<file path="config.mk">
export PLATFORM = asap7
export DESIGN_NAME = gate_tester
export DESIGN_NICKNAME = d
export VERILOG_FILES = /design/src/rtl/gate_tester.sv
export SDC_FILE = /design/constraint.sdc
export NUM_CORES = 1
export LEC_CHECK = 0
export BUFFER_PORTS_ARGS = -buffer_cell BUFx3_ASAP7_75t_R
export CORE_ASPECT_RATIO = 0.75
export CORE_MARGIN = 3
export CORE_UTILIZATION = 60
export CORNER = TC
export DETAILED_ROUTE_END_ITERATION = 10
export PLACE_DENSITY = 0.86
export RECOVER_POWER = 25
export SYNTH_ARGS = -nofsm -noshare
export SYNTH_HDL_FRONTEND = slang
export SYNTH_SLANG_ARGS = --single-unit
</file>
<file path="constraint.sdc">
# times in ps, capacitances in fF
create_clock -name clk -period 445 [get_ports clk]
set_input_delay 44.5 -clock clk [delete_from_list [all_inputs] [get_ports clk]]
set_output_delay 44.5 -clock clk [all_outputs]
set_load 1 [all_outputs]
</file>
<file path="src/rtl/gate_tester.sv">
// gate_tester: steps a two-input gate through all four {a,b} vectors, waits
// SETTLE cycles per vector, samples y once and compares it with TT. It reports
// pass/fail, a mismatch count and a per-vector failure mask.
//
// Request handshake: start is a single-cycle request. It is accepted on a
// rising clk edge only while the FSM is in IDLE. busy rises on that same edge.
// Requests seen while busy or in the DONE cycle are dropped, not queued.
// done is a one-cycle pulse that marks the point where pass, err_cnt and
// fail_mask are final. Those results hold until the next accepted start or
// until rst is asserted.
//
// SETTLE must lie in 1..15 because the settle counter is 4 bits wide.
module gate_tester #(
  parameter logic [3:0] TT     = 4'b0111,
  parameter int         SETTLE = 2
) (
  input  logic       clk,
  input  logic       rst,
  input  logic       start,
  input  logic       y,
  output logic       a,
  output logic       b,
  output logic       busy,
  output logic       done,
  output logic       pass,
  output logic [2:0] err_cnt,
  output logic [3:0] fail_mask,
  output logic [1:0] state_dbg
);

  typedef enum logic [1:0] {
    IDLE   = 2'd0,
    DRIVE  = 2'd1,
    SAMPLE = 2'd2,
    DONE   = 2'd3
  } state_t;

  // DRIVE ends when the counter reaches this value.
  localparam logic [3:0] SETTLE_LAST = 4'(SETTLE - 1);

  state_t     state, state_next;
  logic [1:0] idx, idx_next;
  logic [3:0] settle_cnt, settle_next;
  logic [2:0] err_next;
  logic [3:0] mask_next;
  logic       pass_next;
  logic       mismatch;
  logic       a_next, b_next, busy_next, done_next;

  // The gate output only matters during SAMPLE. It is compared with the
  // expected truth-table bit for the current vector.
  assign mismatch = (y != TT[idx]);

  // Next-state logic and result bookkeeping.
  always_comb begin
    state_next  = state;
    idx_next    = idx;
    settle_next = settle_cnt;
    err_next    = err_cnt;
    mask_next   = fail_mask;
    pass_next   = pass;
    unique case (state)
      IDLE: begin
        if (start) begin
          state_next  = DRIVE;
          idx_next    = 2'd0;
          settle_next = 4'd0;
          err_next    = 3'd0;
          mask_next   = 4'd0;
          pass_next   = 1'b0;
        end
      end
      DRIVE: begin
        if (settle_cnt == SETTLE_LAST) begin
          state_next  = SAMPLE;
          settle_next = 4'd0;
        end else begin
          settle_next = settle_cnt + 4'd1;
        end
      end
      SAMPLE: begin
        if (mismatch) begin
          err_next       = err_cnt + 3'd1;
          mask_next[idx] = 1'b1;
        end
        if (idx == 2'd3) begin
          state_next = DONE;
          // The final vector's result is folded in here so that pass is
          // correct on the edge that enters DONE.
          pass_next  = (err_cnt == 3'd0) && !mismatch;
        end else begin
          state_next = DRIVE;
          idx_next   = idx + 2'd1;
        end
      end
      DONE: begin
        state_next = IDLE;
      end
      default: begin
        state_next = IDLE;
      end
    endcase
  end

  // Output values are derived from the next state so that every output can
  // come straight from a flop and still line up with the state it belongs to.
  always_comb begin
    busy_next = (state_next == DRIVE) || (state_next == SAMPLE);
    done_next = (state_next == DONE);
    a_next    = busy_next ? idx_next[1] : 1'b0;
    b_next    = busy_next ? idx_next[0] : 1'b0;
  end

  // State register, vector index and settle counter.
  always_ff @(posedge clk or posedge rst) begin
    if (rst) begin
      state      <= IDLE;
      idx        <= 2'd0;
      settle_cnt <= 4'd0;
    end else begin
      state      <= state_next;
      idx        <= idx_next;
      settle_cnt <= settle_next;
    end
  end

  // Registered outputs. None of them has a combinational path from y or start.
  always_ff @(posedge clk or posedge rst) begin
    if (rst) begin
      a         <= 1'b0;
      b         <= 1'b0;
      busy      <= 1'b0;
      done      <= 1'b0;
      pass      <= 1'b0;
      err_cnt   <= 3'd0;
      fail_mask <= 4'd0;
    end else begin
      a         <= a_next;
      b         <= b_next;
      busy      <= busy_next;
      done      <= done_next;
      pass      <= pass_next;
      err_cnt   <= err_next;
      fail_mask <= mask_next;
    end
  end

  assign state_dbg = state;

endmodule
</file>
==> summary.txt, run 1 <==
Inserted Clock Buffers -> 3
Setup Buffers After CTS -> 0
Number of synthesized register bits -> 20
Setup TNS Final -> 0 ps
Clock Tree Root -> BUFx2
CTS hold repair buffers -> 0
Startpoint types -> flop
Final core occ -> 78.83%
Lkg Pwr -> 12.86 nW
Sequential-to-total area share from yosys stat -> 48.64%
Crit end category -> output pin
Synthesized instance count -> 111
Pin count of the biggest net entering global routing -> 21
Post-CTS sizing -> 0
Yosys warning count -> 1
Crit path DAT -> 231 ps
Die area -> 123.8 um2
Commonest non-fill, non-tap cell in the layout -> INVx1
H-Tree Depth -> 1
Top_reg_cell synth -> DFFASRHQNx1
Distinct cell type count after synthesis -> 26
DR vias -> 1053
IO Pins -> 18
Post-synthesis cell area -> 15.59 um2
ANT cells -> 0
Max clock buf depth -> 2
First-pass GRT wire length -> 492 um
Core footprint -> 23.62 um2
Peak supply drop -> 0.005766 V
Sequential cell area -> 7.582 um2
Ys async rst share -> 100.0%
M4 routed WL -> 41 um
Cells on Worst Hold Path -> 2
DP Wirelength -> 231.1 um
P per Cell Area -> 11960 nW/um2
Final net count -> 152
WL per Instance -> 1.621 um
Max transition margin -> 50.21%
Slew Viols, Final -> 0
Period Utilization, post-route -> 61.97%
DR pass1 iterations -> 4
Worst Path Required -> 401 ps
R2R depth -> 4
CTS tree -> done
DRT antenna net count -> 0
CTS sink count -> 20
Vias in the first global route -> 974
Max_cap viols -> 0
Final setup violation count -> 0
Fin Clk Skew -> 4.569 ps
Highest-count cells in the layout ignoring fill and taps -> INVx1, DFFASRHQNx1, TIEHIx1
Place WS -> 192.7 ps
Fillers -> 122
Drt initial violations -> 26
Worst-Margin Slew -> 159.3 ps
Worst Path Max Fanout -> 14
Final GP Congestion -> 0.4793
Die W -> 11.89 um
Clock Latency Late Sink -> 47 ps
Worst Setup Path Type -> flop to output pin
Tmin final -> 275.8 ps
Port buffer count -> 17
Hold crit path type -> primary input to flop
M2 wire length -> 101 um
Clock transition at path regs -> 36 ps
DRC -> 0
Global route total overflow -> 0
Initial Utilization -> 65.99%
Routed M3 length -> 135 um
Row count -> 15
RSZ-0062 raised after global routing -> false
Die extent in y -> 10.41 um
Final hold vios -> 0
Area occupied by multi-input gates -> 6.503 um2
Share of cells above drive strength 1 -> 25.85%
Fmax -> 3626 MHz
Area grow syn2layout -> 19.46%
Min setup slack post-route -> 169.2 ps
Synth Area per Inst -> 0.1404 um2
Via-to-Cell Ratio -> 5.949
Run status -> completed
Global-route usage over all layers -> 3.047%
Routed WL -> 287 um
path summary, 6_finish.rpt:
kind	startpoint	end	slack (ps)
setup / recovery	state_dbg[1]	state_dbg[1]	169
hold / removal	y	fail_mask[3]	14
setup reg to reg	state_dbg[1]	fail_mask[2]	185
hold reg to reg	settle_cnt[2]	settle_cnt[2]	66
max in group asynchronous	rst	a	385
min in group asynchronous	rst	busy	29
flip-flops by register name, summed over array words and instances (netlist names):
| signal | count |
|---|---|
| a | 1 |
| b | 1 |
| busy | 1 |
| done | 1 |
| err_cnt | 3 |
| fail_mask | 4 |
| idx | 2 |
| pass | 1 |
| settle_cnt | 4 |
| state_dbg | 2 |
synth_stat cells (3+ instances only):
library cell | number | area share [%]
AND2x2 | 5 | 2.8
AND3x1 | 6 | 3.4
AND4x1 | 3 | 2.0
AO21x1 | 11 | 6.2
DFFASRHQNx1 | 20 | 49
INVx1 | 22 | 6.2
NAND2x1 | 4 | 2.2
NOR2x1 | 6 | 3.4
OA21x2 | 8 | 5.2
OAI22x1 | 3 | 2.8
OR5x1 | 3 | 2.2
report_power, final:
part	leakage, nW	internal, mW	switching [mW]
Sequential	3.06	0.0655	0.0284
Clock	0.281	0.00794	0.0166
Combinational	9.52	0.0547	0.0495
area by class of cell:
class	instances	area share, %
multi-input combinational	63	34.93
timing repair buffer	17	7.909
sequential	20	40.72
clock buffer	3	1.175
clock inverter	1	0.3915
tie	20	4.699
inverter	23	5.482
tap	30	4.699
worst max-delay path, cell delays in order, from the launching register on:
cell and delay (ps):
DFFASRHQNx1 116, INVx2 36, BUFx3 29
layer usage:
layer,track usage [%],share of wire [%],up-vias
M2,6.724,35,565
M1,-,-,421
M3,5.349,47,54
M5,0.9403,3.1,0
M7,0,0,-
M4,1.997,14,13
M6,0,0,0
kinds of logic after synthesis:
logic type             share of synthesized area (%)
AND/OR/NAND/NOR                                20.11
other                                         0.2806
AO/OA/AOI/OAI                                  18.43
buffers and inverters                          9.355
XOR/XNOR                                       3.181
flip-flops                                     48.64
per-stage QoR:
stage / hold WS, ps / cells / power (mW) / instance area (um2)
global route: 11.58 / 177 / 0.2336 / 18.62
floorplan: 52.40 / 130 / 0.1802 / 16.42
CTS: 12.69 / 177 / 0.2246 / 18.63
finish: 13.52 / 177 / 0.2227 / 18.62
detailed placement: 67.91 / 173 / 0.2006 / 18.34
global placement: 67.31 / 173 / 0.1995 / 18.34
Power figures use the tool's default switching activity.
==> inputs of run 2 (changes only) <==
--- a/config.mk
+++ b/config.mk
@@ -8,10 +8,10 @@
 export BUFFER_PORTS_ARGS = -buffer_cell BUFx3_ASAP7_75t_R
 export CORE_ASPECT_RATIO = 0.75
 export CORE_MARGIN = 3
-export CORE_UTILIZATION = 60
+export CORE_UTILIZATION = 56
 export CORNER = TC
 export DETAILED_ROUTE_END_ITERATION = 10
-export PLACE_DENSITY = 0.86
+export PLACE_DENSITY = 0.81
 export RECOVER_POWER = 25
 export SYNTH_ARGS = -nofsm -noshare
 export SYNTH_HDL_FRONTEND = slang
==> constraint.sdc (replaced) <==
# times in ps, capacitances in fF
create_clock -name clk -period 255 [get_ports clk]
set_input_delay 25.5 -clock clk [delete_from_list [all_inputs] [get_ports clk]]
set_output_delay 25.5 -clock clk [all_outputs]
set_load 1 [all_outputs]
==> summary.txt, run 2 (same netlist as run 1, synthesis figures left out) <==
Final net count -> 157 (+3.3%)
Share of cells above drive strength 1 -> 27.81% (+2.0 points)
DR vias -> 1112 (+5.6%)
Clock Tree Root -> BUFx2
Crit path DAT -> 243 ps (+12 ps)
RSZ-0062 raised after global routing -> false
Max_cap viols -> 0 (unchanged)
M3 Resource Use GR -> 5.663% (+0.31 points)
Final GP Congestion -> 0.4955 (+3.4%)
Final setup violation count -> 0 (unchanged)
Hold crit path type -> primary input to flop
WL per Instance -> 1.699 um (+4.8%)
ANT cells -> 0 (unchanged)
Crit end category -> flop
Biggest regs -> fail_mask: 4 flops, settle_cnt: 4 flops, err_cnt: 3 flops
Sequential cell area -> 7.582 um2 (unchanged)
Port buffer count -> 17 (unchanged)
M4 layer usage reported by global route -> 1.783% (-0.21 points)
Inserted Clock Buffers -> 3 (unchanged)
Post-DP Area -> 18.75 um2 (+2.2%)
Worst Setup Path Type -> flop to flop
Top delay family on crit path -> simple AND/OR/NAND/NOR gates
Commonest non-fill, non-tap cell in the layout -> INVx1
Setup Buffers After CTS -> 0 (unchanged)
Routed WL -> 311 um (+8.4%)
Worst Path Required -> 283 ps (-117 ps)
CTS tree -> done
Max transition margin -> 47.43% (-2.8 points)
CP cell instances -> INVx1 -> AND4x1 -> OR5x1 -> NAND2x1
Die area -> 127.8 um2 (+3.2%)
Fmax -> 4650 MHz
Lkg Pwr -> 13.46 nW (+4.7%)
Row count -> 16 (+1)
Tmin final -> 215.0 ps
Core footprint -> 26.13 um2 (+11%)
Initial Utilization -> 59.65% (-6.3 points)
Overall power -> 0.3986 mW (+79%)
Die extent in y -> 10.57 um (+1.5%)
Fin Clk Skew -> 3.585 ps (-0.9837 ps)
DRC -> 0 (unchanged)
Startpoint types -> flop
Setup TNS Final -> 0 ps (unchanged)
Clock transition at path regs -> 31 ps (-5 ps)
Pin count of the biggest net entering global routing -> 21 (unchanged)
Worst-Margin Slew -> 168.2 ps (+8.882 ps)
DP Wirelength -> 246.4 um (+6.6%)
Die W -> 12.09 um (+1.7%)
Vias in the first global route -> 1031 (+5.9%)
DRT antenna net count -> 0 (unchanged)
First-pass GRT wire length -> 513 um (+4.3%)
Clock Latency Late Sink -> 45 ps (-2 ps)
Final hold vios -> 0 (unchanged)
Global route total overflow -> 0 (unchanged)
Area occupied by multi-input gates -> 6.503 um2 (unchanged)
Run status -> completed
Area grow syn2layout -> 22.08%
Fin area -> 19.03 um2 (+2.2%)
Layer with the highest usage -> M2
Slew Viols, Final -> 0 (unchanged)
M2 Resource Use GR -> 6.828% (+0.10 points)
Peak supply drop -> 0.003943 V (-32%)
Max clock buf depth -> 2 (unchanged)
CTS sink count -> 20 (unchanged)
DR pass1 iterations -> 2 (-2)
Drt initial violations -> 41 (+58%)
Slowest stage cell, crit path -> DFFASRHQNx1
WP buf/inv -> 1 (-1)
Worst Path Max Fanout -> 7 (-7)
Global-route usage over all layers -> 3.113% (+0.067 points)
Post-CTS sizing -> 0 (unchanged)
H-Tree Depth -> 1 (unchanged)
IO Pins -> 18 (unchanged)
Highest-count cells in the layout ignoring fill and taps -> INVx1, DFFASRHQNx1, TIEHIx1, BUFx3, AO21x1
Fillers -> 134 (+9.8%)
Via-to-Cell Ratio -> 6.077 (+2.1%)
CP peak stage delay -> 84 ps (-31 ps)
CTS hold repair buffers -> 1 (+1)
P per Cell Area -> 20950 nW/um2 (+75%)
Period Utilization, post-route -> 84.33%
-- run 2: cell count changes in the layout (fill, tap and decap cells not counted) --
| cell | change |
|---|---|
| INVx3 | -1 |
| BUFx2 | +1 |
| BUFx3 | +4 |
-- run 2: metal layers --
layer | share of wire (%) | wire [um] | vias up
M6 | 0 | 0 | 0
M5 | 3.2 | 10 | 0
M1 | - | - | 429
M4 | 13 | 39 | 10
M2 | 38 | 119 | 599
M3 | 46 | 143 | 74
M7 | 0 | 0 | -
-- run 2: stage by stage --
step | hold WS (ps) | setup WS (ps) | utilization (%) | cells
6_report | 11.87 | 39.95 | 72.82 | 183
5_1_grt | 10.79 | 35.17 | 72.82 | 183
4_1_cts | 10.75 | 42.64 | 72.88 | 183
3_5_place_dp | 53.78 | 44.83 | 71.76 | 179
3_3_place_gp | 53.36 | 51.66 | 71.76 | 179
2_1_floorplan | 33.40 | 49.86 | - | 130
-- run 2: layout make-up --
cell class	count	share of cell area, %
tap	32	4.904
tie	20	4.598
timing repair buffer	22	9.962
multi-input combinational	63	34.18
inverter	23	5.364
sequential	20	39.85
clock buffer	3	1.149
-- run 2: worst paths after layout --
check                               from       endpoint  slack [ps]  cells past startpoint
min                                start         idx[1]          12                      3
max reg2reg                settle_cnt[0]  settle_cnt[1]          40                      4
max                        settle_cnt[0]  settle_cnt[1]          40                      4
min reg2reg                settle_cnt[2]  settle_cnt[2]          68                      1
min in group asynchronous            rst           done          17                      2
max in group asynchronous            rst     err_cnt[1]         209                      2
-- run 2: worst reg2reg max path: stages (launching register included) --
cell and delay [ps]:
DFFASRHQNx1 84, INVx1 21, AND4x1 27, OR5x1 50
NAND2x1 15
-- run 2: report_power, final --
part           internal (mW)  switching [mW]
sequential             0.114          0.0265
clock                 0.0123          0.0256
combinational          0.105           0.114
==> inputs of run 3 (changes only) <==
--- a/config.mk
+++ b/config.mk
@@ -8,10 +8,10 @@
 export BUFFER_PORTS_ARGS = -buffer_cell BUFx3_ASAP7_75t_R
 export CORE_ASPECT_RATIO = 0.75
 export CORE_MARGIN = 3
-export CORE_UTILIZATION = 56
+export CORE_UTILIZATION = 50
 export CORNER = TC
 export DETAILED_ROUTE_END_ITERATION = 10
-export PLACE_DENSITY = 0.81
+export PLACE_DENSITY = 0.76
 export RECOVER_POWER = 25
 export SYNTH_ARGS = -nofsm -noshare
 export SYNTH_HDL_FRONTEND = slang
==> constraint.sdc (replaced) <==
# times in ps, capacitances in fF
create_clock -name clk -period 180 [get_ports clk]
set_input_delay 18 -clock clk [delete_from_list [all_inputs] [get_ports clk]]
set_output_delay 18 -clock clk [all_outputs]
set_load 1 [all_outputs]
==> summary.txt, run 3 (same netlist as run 1, synthesis figures left out) <==
Clock Latency Late Sink -> 47 ps (+2 ps)
Clock Tree Root -> BUFx2
Lkg Pwr -> 20.13 nW (+50%)
Hold crit path type -> primary input to flop
H-Tree Depth -> 1 (unchanged)
Tmin final -> 202.3 ps (-12.70 ps)
Worst-Margin Slew -> 86.96 ps (-81.26 ps)
Crit path DAT -> 233 ps (-10 ps)
Max transition margin -> 72.83% (+25 points)
Startpoint types -> flop
Routed WL -> 351 um (+13%)
Final setup violation count -> 21 (+21)
Row count -> 17 (+1)
Biggest regs -> fail_mask: 4 flops, settle_cnt: 4 flops, err_cnt: 3 flops
Post-route insts no fill -> 215 (+17%)
Inserted Clock Buffers -> 3 (unchanged)
Die extent in y -> 10.84 um (+2.5%)
DP Wirelength -> 273.5 um (+11%)
Clock transition at path regs -> 34 ps (+3 ps)
Worst r2r src -> idx[1]
IO Pins -> 18 (unchanged)
Global-route usage over all layers -> 3.156% (+0.043 points)
Worst r2r dst -> err_cnt[1]
ANT cells -> 0 (unchanged)
Die W -> 12.45 um (+2.9%)
RSZ-0062 raised after global routing -> true
WL per Instance -> 1.633 um (-3.9%)
DRC -> 0 (unchanged)
R2r setup slk -> -22 ps (-62 ps)
Initial Utilization -> 53.29% (-6.4 points)
Worst Path Required -> 211 ps (-72 ps)
Worst Path Max Fanout -> 4 (-3)
DRT antenna net count -> 0 (unchanged)
DP Cell Count -> 196 (+9.5%)
Port buffer count -> 17 (unchanged)
Max_cap viols -> 0 (unchanged)
Fin Clk Skew -> 4.291 ps (+0.7063 ps)
Period Utilization, post-route -> 112.4% (+28 points)
CTS sink count -> 20 (unchanged)
Die area -> 134.9 um2 (+5.5%)
Final hold vios -> 0 (unchanged)
Run status -> finished, violations left
Area grow syn2layout -> 45.84%
Drt initial violations -> 11 (-73%)
Worst Setup Path Type -> flop to flop
CTS tree -> done
Commonest non-fill, non-tap cell in the layout -> BUFx3
Failing checks -> setup timing
Crit end category -> flop
Highest-count cells in the layout ignoring fill and taps -> BUFx3, DFFASRHQNx1, TIEHIx1
Core footprint -> 29.25 um2 (+12%)
R2R depth -> 4 (unchanged)
Slew Viols, Final -> 0 (unchanged)
DR vias -> 1236 (+11%)
DR pass1 iterations -> 2 (unchanged)
Final net count -> 186 (+18%)
Hold Crit Start -> start
Final GP Congestion -> 0.5079 (+2.5%)
Cells on Worst Hold Path -> 3 (unchanged)
Fmax -> 4942 MHz (+6.3%)
First-pass GRT wire length -> 558 um (+8.8%)
Share of cells above drive strength 1 -> 43.65% (+16 points)
Crit path launch -> idx[1]
Global route total overflow -> 0 (unchanged)
Min setup slack post-route -> -22.34 ps (-62.30 ps)
Via-to-Cell Ratio -> 5.749 (-5.4%)
Pin count of the biggest net entering global routing -> 21 (unchanged)
Hold EP -> settle_cnt[2]
Vias in the first global route -> 1168 (+13%)
Peak supply drop -> 0.007063 V (+79%)
Fillers -> 135 (+0.75%)
Place WS -> -21.21 ps (-66.04 ps)
P per Cell Area -> 32260 nW/um2 (+54%)
Max clock buf depth -> 2 (unchanged)
run 3: cell count changes in the layout (fill, tap and decap cells not counted), sizes merged:
cell	delta
BUF	+30
run 3: layer usage:
metal	GRT usage [%]	wire (um)	up-vias
M7	0	0	-
M6	0	0	0
M5	0.5004	6	0
M4	2.208	51	9
M3	5.682	157	72
M2	7.084	136	667
M1	-	-	488
run 3: cell type report:
cell class | instances | area (um2) | area share (%)
Multi-Input combinational cell | 63 | 6.765 | 29.76
Sequential cell | 20 | 7.582 | 33.35
Inverter | 23 | 1.079 | 4.747
Clock buffer | 4 | 0.3937 | 1.732
Tie cell | 20 | 0.8748 | 3.849
Tap cell | 34 | 0.9914 | 4.362
Timing Repair Buffer | 51 | 5.045 | 22.19
run 3: metrics by stage:
stage	utilization [%]	cell area [um2]	power [mW]	hold slack, ps	TNS (ps)
floorplan	-	16.49	0.4506	25.90	-165.9
global placement	69.39	20.30	0.5763	45.70	-104.5
detailed placement	69.39	20.30	0.5804	45.92	-131.2
CTS	75.37	22.05	0.7132	1.862	-204.0
global route	77.72	22.73	0.7607	2.061	-316.0
finish	77.72	22.73	0.7333	3.525	-230.2
run 3: critical path, cell delays in order, from the launching register on:
cell and delay [ps]:
DFFASRHQNx1 77, NOR2x2 22, XNOR2x2 38, AND4x1 31, AO21x1 18
run 3: repair_timing:
item,CTS,global route
hold endpoints to repair,21,0
hold buffers,2,0
gates resized for setup,17,6
setup endpoints to repair,18,22
setup buffers,7,7
pin swaps,8,14
run 3: worst max path at each step:
stage                     slack (ps)    endpoint  cells after the start
after floorplan                  -21        pass                      5
after global placement           -15        pass                      4
after detailed placement         -21        pass                      4
after CTS                        -21  err_cnt[2]                      4
after global routing             -26  err_cnt[1]                      4
final                            -22  err_cnt[1]                      4
run 3: power by group:
| group | total [mW] | internal [mW] | switching, mW |
|---|---|---|---|
| Clock | 0.0760 | 0.0358 | 0.0402 |
| Combinational | 0.463 | 0.261 | 0.201 |
| Sequential | 0.194 | 0.162 | 0.0328 |
